==> src/rtl/signed_divider_pkg.sv <==
// Shared arithmetic definitions for the signed divider: FSM state encoding
// and sign-magnitude helpers used alongside the shift-add multiplier.
package signed_divider_pkg;

  typedef enum logic [1:0] {
    ST_IDLE = 2'd0,
    ST_ITER = 2'd1,
    ST_DONE = 2'd2
  } state_t;

  localparam logic SIGN_POS = 1'b0;
  localparam logic SIGN_NEG = 1'b1;

  // Sign-magnitude sign bit with negative zero suppressed.
  function automatic logic fix_sign(input logic neg, input logic nonzero);
    return neg & nonzero;
  endfunction

endpackage

==> src/rtl/signed_divider_twos_complement.sv <==
// Operand magnitude conversion: absolute value of a two's complement word.
// Ports:
//   value  in   WIDTH  two's complement operand
//   mag_c  out  WIDTH  |value| as unsigned (most negative value maps to 2^(WIDTH-1))
module twos_complement #(
  parameter int unsigned WIDTH = 8
) (
  input  logic [WIDTH-1:0] value,
  output logic [WIDTH-1:0] mag_c
);

  assign mag_c = value[WIDTH-1] ? WIDTH'(~value + WIDTH'(1)) : value;

endmodule

==> src/rtl/signed_divider_unsigned_divider.sv <==
// Unsigned restoring divider datapath: rem/quo shift registers, trial
// subtractor and iteration counter. One quotient bit per step.
// Ports:
//   clk, rst_n  in        clock, synchronous active-low reset
//   load        in   1    capture operands, clear rem and cnt
//   dividend    in   W    unsigned dividend magnitude
//   divisor     in   W    unsigned divisor magnitude
//   step        in   1    perform one restoring iteration
//   quo         out  W    working quotient (holds dividend right after load)
//   rem         out  W    working remainder
//   last_c      out  1    the next step is the final one
module unsigned_divider #(
  parameter int unsigned WIDTH = 8
) (
  input  logic             clk,
  input  logic             rst_n,
  input  logic             load,
  input  logic [WIDTH-1:0] dividend,
  input  logic [WIDTH-1:0] divisor,
  input  logic             step,
  output logic [WIDTH-1:0] quo,
  output logic [WIDTH-1:0] rem,
  output logic             last_c
);

  localparam int unsigned CNT_W = $clog2(WIDTH + 1);

  logic [WIDTH:0]     rem_q;
  logic [WIDTH-1:0]   quo_q;
  logic [WIDTH-1:0]   dvs_q;
  logic [CNT_W-1:0]   cnt_q;
  logic [WIDTH:0]     rem_sh_c;
  logic [WIDTH:0]     trial_c;
  logic               borrow_c;

  // Shift {rem,quo} left by one, then trial-subtract the divisor; the extra
  // rem bit makes the borrow appear as the trial MSB.
  always_comb begin
    rem_sh_c = (WIDTH + 1)'({rem_q, quo_q[WIDTH-1]});
    trial_c  = rem_sh_c - {1'b0, dvs_q};
    borrow_c = trial_c[WIDTH];
  end

  // Working registers.
  always_ff @(posedge clk) begin
    if (!rst_n) begin
      rem_q <= '0;
      quo_q <= '0;
      dvs_q <= '0;
      cnt_q <= '0;
    end else if (load) begin
      rem_q <= '0;
      quo_q <= dividend;
      dvs_q <= divisor;
      cnt_q <= '0;
    end else if (step) begin
      rem_q <= borrow_c ? rem_sh_c : trial_c;
      quo_q <= {quo_q[WIDTH-2:0], ~borrow_c};
      cnt_q <= cnt_q + CNT_W'(1);
    end
  end

  assign quo    = quo_q;
  assign rem    = rem_q[WIDTH-1:0];
  assign last_c = (cnt_q == CNT_W'(WIDTH - 1));

endmodule

==> src/rtl/signed_divider.sv <==
// Sequential signed restoring divider returning sign-magnitude quotient and
// remainder (truncating division). Companion of the shift-add multiplier.
// Ports:
//   clk, rst_n   in        clock, synchronous active-low reset
//   start        in   1    request, accepted only when idle
//   dividend     in   W    two's complement
//   divisor      in   W    two's complement
//   quotient     out  W    |dividend/divisor| truncated toward zero
//   q_sign       out  1    quotient sign (1 = negative, never for zero)
//   remainder    out  W    |remainder|
//   r_sign       out  1    remainder sign, follows dividend (never for zero)
//   busy         out  1    operation in flight, including the done cycle
//   done         out  1    one-cycle pulse, results valid from here on
//   div_by_zero  out  1    last result was a divide by zero
module signed_divider
  import signed_divider_pkg::*;
#(
  parameter int unsigned WIDTH = 8
) (
  input  logic             clk,
  input  logic             rst_n,
  input  logic             start,
  input  logic [WIDTH-1:0] dividend,
  input  logic [WIDTH-1:0] divisor,
  output logic [WIDTH-1:0] quotient,
  output logic             q_sign,
  output logic [WIDTH-1:0] remainder,
  output logic             r_sign,
  output logic             busy,
  output logic             done,
  output logic             div_by_zero
);

  state_t           state;
  state_t           state_next;
  logic [WIDTH-1:0] dvd_mag_c;
  logic [WIDTH-1:0] dvs_mag_c;
  logic [WIDTH-1:0] quo_w;
  logic [WIDTH-1:0] rem_w;
  logic             last_c;
  logic             accept_c;
  logic             step_c;
  logic             finish_c;
  logic             dvd_neg;
  logic             dvs_neg;
  logic             dbz_pend;
  logic [WIDTH-1:0] res_quo_c;
  logic [WIDTH-1:0] res_rem_c;

  twos_complement #(.WIDTH(WIDTH)) u_dvd_mag (.value(dividend), .mag_c(dvd_mag_c));
  twos_complement #(.WIDTH(WIDTH)) u_dvs_mag (.value(divisor),  .mag_c(dvs_mag_c));

  unsigned_divider #(.WIDTH(WIDTH)) u_core (
    .clk      (clk),
    .rst_n    (rst_n),
    .load     (accept_c),
    .dividend (dvd_mag_c),
    .divisor  (dvs_mag_c),
    .step     (step_c),
    .quo      (quo_w),
    .rem      (rem_w),
    .last_c   (last_c)
  );

  // State register.
  always_ff @(posedge clk) begin
    if (!rst_n) state <= ST_IDLE;
    else        state <= state_next;
  end

  // Next state. busy is still high in the done cycle, so a start there is ignored.
  always_comb begin
    state_next = state;
    case (state)
      ST_IDLE: if (start && !busy) state_next = (divisor == '0) ? ST_DONE : ST_ITER;
      ST_ITER: if (last_c) state_next = ST_DONE;
      ST_DONE: state_next = ST_IDLE;
      default: state_next = ST_IDLE;
    endcase
  end

  // FSM control outputs.
  always_comb begin
    accept_c = 1'b0;
    step_c   = 1'b0;
    finish_c = 1'b0;
    case (state)
      ST_IDLE: accept_c = start && !busy;
      ST_ITER: step_c   = 1'b1;
      ST_DONE: finish_c = 1'b1;
      default: ;
    endcase
  end

  // Operand signs and divide-by-zero flag for the operation in flight.
  always_ff @(posedge clk) begin
    if (!rst_n) begin
      dvd_neg  <= 1'b0;
      dvs_neg  <= 1'b0;
      dbz_pend <= 1'b0;
    end else if (accept_c) begin
      dvd_neg  <= (dividend[WIDTH-1] == SIGN_NEG);
      dvs_neg  <= (divisor[WIDTH-1] == SIGN_NEG);
      dbz_pend <= (divisor == '0);
    end
  end

  // On divide by zero the core still holds |dividend| in quo, which becomes the remainder.
  always_comb begin
    res_quo_c = dbz_pend ? '0    : quo_w;
    res_rem_c = dbz_pend ? quo_w : rem_w;
  end

  // Output registers; results hold until the next completion.
  always_ff @(posedge clk) begin
    if (!rst_n) begin
      quotient    <= '0;
      q_sign      <= 1'b0;
      remainder   <= '0;
      r_sign      <= 1'b0;
      busy        <= 1'b0;
      done        <= 1'b0;
      div_by_zero <= 1'b0;
    end else begin
      busy <= (state != ST_IDLE);
      done <= finish_c;
      if (finish_c) begin
        quotient    <= res_quo_c;
        remainder   <= res_rem_c;
        q_sign      <= fix_sign(dvd_neg ^ dvs_neg, res_quo_c != '0);
        r_sign      <= fix_sign(dvd_neg, res_rem_c != '0);
        div_by_zero <= dbz_pend;
      end
    end
  end

endmodule

==> config.mk <==
export PLATFORM = ihp-sg13g2
export DESIGN_NAME = signed_divider
export DESIGN_NICKNAME = d
export VERILOG_FILES = /design/src/rtl/signed_divider_pkg.sv /design/src/rtl/signed_divider_twos_complement.sv /design/src/rtl/signed_divider_unsigned_divider.sv /design/src/rtl/signed_divider.sv
export SDC_FILE = /design/constraint.sdc
export NUM_CORES = 1
export LEC_CHECK = 0
export BUFFER_PORTS_ARGS = -buffer_cell sg13g2_buf_2
export CORE_ASPECT_RATIO = 0.8
export CORE_MARGIN = 20
export CORE_UTILIZATION = 59
export DETAILED_ROUTE_END_ITERATION = 12
export GPL_ROUTABILITY_DRIVEN = 0
export GPL_TIMING_DRIVEN = 1
export HOLD_SLACK_MARGIN = 0.1
export PLACE_DENSITY = 0.85
export RECOVER_POWER = 100
export SLEW_MARGIN = 20
export SYNTH_ARGS = -nofsm -noshare
export SYNTH_HDL_FRONTEND = slang
export SYNTH_SLANG_ARGS = --single-unit
==> constraint.sdc <==
create_clock -name clk -period 1.6 [get_ports clk]
set_clock_uncertainty 0.15 [all_clocks]
set_input_delay 0.16 -clock clk [delete_from_list [all_inputs] [get_ports clk]]
set_output_delay 0.16 -clock clk [all_outputs]
set_load 0.1 [all_outputs]
==> impl_metrics.toml, run 1 <==
[sta]
fin_crit_ns = 1.57
slew_headroom_pct = 83.0
tightest_slew_ns = 0.427
finalSetupViolCount = 0
post-route-period-util_pct = 97.9
drv_fanout = 0
report.final.slew_viol_count = 0
hold_viol = 0
rsz0062_at_grt = "true"
fmax_ghz = 0.638

[power]
finalPower_mw = 3.12
p_seq_share_pct = 63.9
leakage_nw = 163
peakVddDrop_v = 0.00564
combPwrFrac_pct = 20.2
switchingPower_mw = 0.719
p_int_mw = 2.40
power.share.switching_pct = 23.0
pwr-share-clk_pct = 15.9
powerDensity_nw_per_um2 = 441

[finish]
nets = 552
final_cell_area_sq_um = 7080
regArea_sq_um = 2650
layout_commonest_cell = "buf_1"
layout-area-overhead-vs-synth_pct = 24.4
drive_above_1_share_pct = 8.26
antenna_cells = 0
layout_common_cells = "60 x buf_1, 54 x nor2_1, 54 x tiehi"
multi_input_area_sq_um = 2860
n_fill_cell = 402

[job]
maxCapViolCount = 0

[synth]
ys_types = 30
synthFlopType = "dfrbpq_1"
synth.ff_latch_count = 54
synth_area_leader_cell = "dfrbpq_1"
syn_area_per_cell_sq_um = 14.8
synth_seq_area_share_pct = 46.5
synthTopCellsByArea = "dfrbpq_1 46%, a21oi_1 7.0%, nor2_1 6.9%"
synth_area_sq_um = 5690
yosys_warnings = 1
synth_top_area_share_pct = 46.5
syn_inst = 385

[floorplan]
die_h_microns = 128
core_sq_um = 9100
ios = 40
num_rows = 22
die_area_sq_um = 19100
fp.dieW_microns = 150
nWellTaps = 0
start_util_pct = 62.5

[hold_path]
min_path_cells = 4
min_path_type = "in -> reg"

[worst_setup_path]
crit_path_end_kind = "flop"
cp-start-kind = "flop"
cp_slowest_stage_delay_ns = 0.23
crit_type = "reg -> reg"
crit_required_ns = 1.56
crit_chain = "nand2b_1 > o21ai_1 > a21oi_2 > a221oi_1 > o21ai_1 > buf_2 > a21o_1 > xnor2_1 > a21oi_1"
slowest_stage = "a221oi_1"
arrival_ns = 1.53
crit_fanout = 6
rr_worst_depth = 9
cp_common_cell = "o21ai_1"

[clock_network]
clk_pin_slew_ns = 0.05
htree_levels = 3
root_buffer = "buf_4"
numCtsBuffers = 9
clockBufferDepth = 2
insertion_delay_ns = 0.24
cts_sinks = 54
cts_tree = "built"

[routing]
vias_per_cell = 5.66
wire_per_inst_microns = 21.7
drt-total-wl_microns = 11600
first_pass_iters = 4
first_iter_violations = 203
postRouteAntennaNets = 0
via_count = 3016
drc = 0

[global_routing]
antenna_found_initial = 0
grtUsagemetal3_pct = 12.3
grt_overflow = 0
grt_usage_pct = 8.46
grt_pass1_vias = 2953
top_usage_layer = "Metal2"
grt_use_metal4_pct = 0
grt_pass1_wl_microns = 18400
metal2_usage_pct = 22.9
grt_max_degree = 9

[placed_design]
portBuffers = 39
dp_hpwl_microns = 8740
postPlaceCellArea_sq_um = 6560

[status]
outcome = "finished clean"
Yosys cell counts, drive strengths merged (5+ instances only):
| cell | count |
|---|---|
| dfrbpq | 54 |
| nor2 | 54 |
| nand2 | 46 |
| a21oi | 45 |
| o21ai | 29 |
| xnor2 | 22 |
| buf | 17 |
| nand2b | 17 |
| nor3 | 16 |
| inv | 14 |
| nor2b | 14 |
| nand3 | 9 |
| a22oi | 8 |
| xor2 | 6 |
| a21o | 5 |
| and2 | 5 |
| nand3b | 5 |
metal layers:
metal   vias up  wire (microns)
Metal5        -               0
Metal4        0             491
Metal3      100            4820
Metal2     1333            6270
Metal1     1583               -
power by group through the flow:
stage / Sequential [mW] / Combinational, mW / Clock, mW
after floorplan: 2.05 / 0.370 / 0
after detailed placement: 2.02 / 0.562 / 0
after CTS: 1.99 / 0.607 / 0.504
final: 1.99 / 0.630 / 0.497
after global routing: 2.00 / 0.690 / 0.557
after global placement: 2.02 / 0.542 / 0
layout make-up:
cell class	instances	area share [%]
Clock inverter	2	0.154
Multi-Input combinational cell	299	40.4
Timing Repair Buffer	101	13.5
Sequential cell	54	37.5
Inverter	14	1.15
Clock buffer	9	1.85
Tie cell	54	5.54
sequential cells by signal, summed over array words and instances (netlist names), 2 cells and up:
signal        flops
quotient          8
u_core.cnt_q      4
u_core.quo        8
remainder         8
u_core.rem_q      8
u_core.dvs_q      8
state             2
worst max-delay path: cells and delay by family, from the launching register on:
| family | cells | cell delay, ns |
|---|---|---|
| compound gates | 6 | 0.80 |
| xor+xnor | 1 | 0.09 |
| buf+inv | 1 | 0.12 |
| flops | 1 | 0.20 |
| simple gates | 1 | 0.09 |
timing repair:
action | 4_1_cts | 5_1_grt
setup endpoints to repair | 4 | 11
resized for setup | 1 | 8
pin swaps | 1 | 9
cloned | 0 | 0
setup buffers | 1 | 7
hold buffers | 20 | 0
hold endpoints to repair | 25 | 0
final timing paths:
| path | startpoint | end | slack [ns] |
|---|---|---|---|
| min | start | state[1] | 0.11 |
| max reg2reg | u_core.dvs_q[2] | u_core.rem_q[0] | 0.03 |
| max | u_core.dvs_q[2] | u_core.rem_q[0] | 0.03 |
| min reg2reg | quotient[1] | quotient[1] | 0.14 |
stage by stage:
stage,setup slack (ns),setup TNS (ns),util [%],instances,hold WS (ns)
2_1_floorplan,0.105,0,-,438,0.0965
6_report,0.0330,0,77.8,533,0.109
5_1_grt,-0.0164,-0.0345,77.8,533,0.102
3_3_place_gp,0.0969,0,72.0,494,0.133
3_5_place_dp,-0.00263,-0.00263,72.0,494,0.136
4_1_cts,0.0306,0,77.3,526,0.101
logic make-up (layout without fill, tap and decap cells):
kind of cell | count (synthesis) | in the layout | share of synthesized area, %
xor+xnor | 28 | 28 | 7.14
flops | 54 | 54 | 46.5
compound gates | 91 | 91 | 15.6
mux | 3 | 3 | 0.957
buf+inv | 31 | 126 | 3.64
simple gates | 177 | 177 | 26.1
other cells | 1 | 54 | 0.128
Power figures use the tool's default switching activity.
==> run 2, diff against run 1 <==
PLACE_DENSITY = 0.82   (was 0.85)
==> impl_metrics.toml, run 2 (synthesis results as in run 1) <==
[status]
outcome = "finished clean"

[clock_network]
cts_sinks = 54
root_buffer = "buf_4"
clk_pin_slew_ns = 0.05
htree_levels = 3
clockBufferDepth = 2
insertion_delay_ns = 0.24
cts_tree = "built"
numCtsBuffers = 9

[routing]
via_count = 3027
drt-total-wl_microns = 11400
first_pass_iters = 4
first_iter_violations = 176
postRouteAntennaNets = 0
drc = 0
vias_per_cell = 5.69
wire_per_inst_microns = 21.4

[sta]
slew_headroom_pct = 82.6
tightest_slew_ns = 0.435
drv_fanout = 0
final.setup.worst_slack_ns = 0.0609
timing.hold.ws_ns = 0.126
fmax_ghz = 0.650
report.final.slew_viol_count = 0
hold_viol = 0
post-route-period-util_pct = 96.2
fin_crit_ns = 1.54
finalSetupViolCount = 0
fin_setup_tns_ns = 0

[power]
finalPower_mw = 3.12
peakVddDrop_v = 0.00501
leakage_nw = 158
powerDensity_nw_per_um2 = 441

[placed_design]
portBuffers = 39
pre_cts_slack_ns = 0.0500
postPlaceCellArea_sq_um = 6540
dp_cells = 492
dp_hpwl_microns = 8390

[finish]
nets = 551
fin_cells = 532
drive_above_1_share_pct = 8.08
antenna_cells = 0
layout_common_cells = "58 x buf_1, 54 x nor2_1, 54 x tiehi"
layout-area-overhead-vs-synth_pct = 24.4
final_cell_area_sq_um = 7080
layout_commonest_cell = "buf_1"
final_util_pct = 77.8

[worst_setup_path]
r2r_slack_ns = 0.07
rr_worst_depth = 9
arrival_ns = 1.47
crit_fanout = 2
worstSetupStartpoint = "dividend[4]"
cp-start-kind = "input port"
crit_required_ns = 1.54
reg2reg_from = "u_core.dvs_q[2]"
crit_path_end_kind = "flop"
crit_type = "in -> reg"
worstReg2RegEnd = "u_core.rem_q[0]"

[floorplan]
core_sq_um = 9100
die_area_sq_um = 19100
fp.dieW_microns = 150
start_util_pct = 62.5
ios = 40
nWellTaps = 0
die_h_microns = 128
num_rows = 22

[job]
maxCapViolCount = 0

[hold_path]
min_path_cells = 6
min_to = "u_core.dvs_q[1]"
min_path_type = "in -> reg"
min_from = "divisor[0]"

[global_routing]
metal2_usage_pct = 22.1
grt_max_degree = 9
grtUsagemetal3_pct = 12.1
grt_pass1_vias = 2880
grt_usage_pct = 8.22
top_usage_layer = "Metal2"
grt_pass1_wl_microns = 17900
antenna_found_initial = 0
grt_overflow = 0
grt_use_metal4_pct = 0
==> run 2: cell type report <==
class | instances | area [sq um]
repair buffers | 100 | 954
inverters | 14 | 81.6
clock inverters | 2 | 10.9
fillers | 424 | 2020
tie cells | 54 | 392
clock buffers | 9 | 131
flip-flops and latches | 54 | 2650
multi-input cells | 299 | 2860
==> run 2: worst max-delay path: stages <==
cell,delay [ns]
dlygate4sd3_1,0.36
buf_1,0.09
nor2b_1,0.09
nor2b_1,0.14
dlygate4sd3_1,0.39
nand3b_1,0.11
a221oi_1,0.15
==> run 2: routing by layer <==
metal | part of all wire [%] | wire (microns) | up-vias
Metal2 | 54 | 6130 | 1371
Metal5 | 0 | 0 | -
Metal4 | 3.9 | 447 | 0
Metal3 | 42 | 4800 | 73
Metal1 | - | - | 1583
==> run 2: worst max path at each step <==
stage / endpoint / cells past startpoint
final: u_core.quo[7] / 7
after global routing: u_core.rem_q[4] / 8
after CTS: u_core.rem_q[7] / 9
after detailed placement: u_core.rem_q[4] / 7
after global placement: u_core.rem_q[7] / 9
after floorplan: u_core.rem_q[4] / 9
==> run 2: where the power goes <==
group / switching [mW] / internal (mW) / total, mW
Clock: 0.287 / 0.212 / 0.499
Sequential: 0.0603 / 1.93 / 1.99
Combinational: 0.371 / 0.257 / 0.627
Total: 0.718 / 2.40 / 3.12
==> run 2: repair_timing <==
item	in CTS	in global routing
setup buffers	0	8
endpoints found under the hold margin	26	0
hold buffers	21	0
resized for setup	0	8
setup endpoints to repair	0	9
==> run 3, diff against run 2 <==
RECOVER_POWER = unset   (was 100)
==> impl_metrics.toml, run 3 (synthesis results as in run 1) <==
[floorplan]
fp.dieW_microns = 150
start_util_pct = 62.5
die_h_microns = 128
ios = 40
num_rows = 22
die_area_sq_um = 19100
nWellTaps = 0
core_sq_um = 9100

[global_routing]
grt_pass1_wl_microns = 17900
grt_usage_pct = 8.22
grt_pass1_vias = 2880
antenna_found_initial = 0
grt_overflow = 0
grt_max_degree = 9

[clock_network]
clockBufferDepth = 2
root_buffer = "buf_4"
cts_tree = "built"
cts_sinks = 54
numCtsBuffers = 9
insertion_delay_ns = 0.24
htree_levels = 3
clk_pin_slew_ns = 0.05

[placed_design]
pre_cts_slack_ns = 0.0500
portBuffers = 39
dp_hpwl_microns = 8390
postPlaceCellArea_sq_um = 6540

[sta]
finalSetupViolCount = 0
fin_crit_ns = 1.53
post-route-period-util_pct = 95.6
final.setup.worst_slack_ns = 0.0697
fin_setup_tns_ns = 0
report.final.slew_viol_count = 0
tightest_slew_ns = 0.382
timing.hold.ws_ns = 0.129
fmax_ghz = 0.653
slew_headroom_pct = 84.7
drv_fanout = 0
hold_viol = 0

[worst_setup_path]
crit_end = "u_core.rem_q[0]"
cp_slowest_stage_delay_ns = 0.21
worstSetupStartpoint = "u_core.dvs_q[2]"
crit_chain = "nand2b_1 > o21ai_1 > a21oi_2 > a221oi_1 > o21ai_1 > buf_2 > a21o_1 > xnor2_1 > a21oi_1"
crit_fanout = 5
crit_required_ns = 1.56
crit_family = "compound AO/OA/AOI/OAI gates"
crit_path_end_kind = "flop"
slowest_stage = "dfrbpq_2"
cp-start-kind = "flop"
cp_common_cell = "o21ai_1"
rr_worst_depth = 9
crit_type = "reg -> reg"
worstReg2RegEnd = "u_core.rem_q[0]"
r2r_slack_ns = 0.07
arrival_ns = 1.49
cp_num_buf_inv = 1
critical_path_depth = 9
reg2reg_from = "u_core.dvs_q[2]"

[finish]
final_cell_area_sq_um = 7120
antenna_cells = 0
layout-area-overhead-vs-synth_pct = 25.2
nets = 551
n_fill_cell = 416
final_util_pct = 78.3
layout_common_cells = "54 x nor2_1, 54 x tiehi, 51 x dfrbpq_1"
drive_above_1_share_pct = 12.6

[routing]
postRouteAntennaNets = 0
vias_per_cell = 5.65
first_pass_iters = 4
via_count = 3005
first_iter_violations = 168
wl_metal2_microns = 6150
drt-total-wl_microns = 11400
wire_per_inst_microns = 21.4
wl_metal4_microns = 448
highest_layer = "Metal4"
route.metal3.wl_microns = 4800
drc = 0

[power]
switchingPower_mw = 0.719
leakage_nw = 159
p_seq_share_pct = 63.8
power.share.switching_pct = 23.0
peakVddDrop_v = 0.00384
p_int_mw = 2.41
combPwrFrac_pct = 20.2
pwr-share-clk_pct = 16.0
powerDensity_nw_per_um2 = 439

[hold_path]
min_path_cells = 6
min_path_type = "in -> reg"

[status]
outcome = "finished clean"

[job]
maxCapViolCount = 0
==> run 3: cell count changes in the layout (fill, tap and decap cells not counted) <==
cell and delta:
buf_1 -24, buf_2 +24
==> run 3: routing by layer <==
layer   up-vias  global-route usage [%]
Metal2     1348                    22.1
Metal3       71                    12.1
Metal1     1586                       -
Metal5        -                       0
Metal4        0                       0
==> run 3: worst min-delay path by stage <==
stage | startpoint | end | slack [ns]
after floorplan | rst_n | state[0] | 0.1
final | divisor[0] | u_core.dvs_q[1] | 0.13
after global placement | r_sign | r_sign | 0.13
after global routing | divisor[0] | u_core.dvs_q[1] | 0.12
after detailed placement | quotient[1] | quotient[1] | 0.14
after CTS | divisor[0] | u_core.dvs_q[1] | 0.10
==> run 3: cell type report <==
class / count / area (sq um) / area share, %
tie cells: 54 / 392 / 5.50
clock buffers: 9 / 131 / 1.83
flip-flops and latches: 54 / 2650 / 37.2
repair buffers: 100 / 998 / 14.0
inverters: 14 / 81.6 / 1.15
clock inverters: 2 / 10.9 / 0.153
multi-input cells: 299 / 2860 / 40.1
==> run 3: through the flow <==
step | cells | power [mW]
detailed placement | 492 | 2.58
global route | 532 | 3.25
finish | 532 | 3.13
CTS | 524 | 3.09
floorplan | 438 | 2.42
global placement | 492 | 2.56
==> run 3: worst register-to-register path, stage by stage (launching register included) <==
cell and delay [ns]:
dfrbpq_2 0.21, nand2b_1 0.09, o21ai_1 0.17, a21oi_2 0.07, a221oi_1 0.21, o21ai_1 0.11, buf_2 0.11, a21o_1 0.13
xnor2_1 0.09, a21oi_1 0.08
==> run 3: repair_timing <==
| action | 4_1_cts | 5_1_grt |
|---|---|---|
| hold buffers | 21 | 0 |
| hold endpoints to repair | 26 | 0 |
| setup buffers | 0 | 8 |
| gates resized for setup | 0 | 8 |
| endpoints found under the setup margin | 0 | 9 |
==> run 3: power groups by stage <==
stage / Combinational (mW) / Clock [mW] / Sequential (mW)
floorplan: 0.370 / 0 / 2.05
global placement: 0.546 / 0 / 2.02
detailed placement: 0.558 / 0 / 2.02
CTS: 0.590 / 0.509 / 1.99
global route: 0.689 / 0.556 / 2.00
finish: 0.632 / 0.499 / 2.00
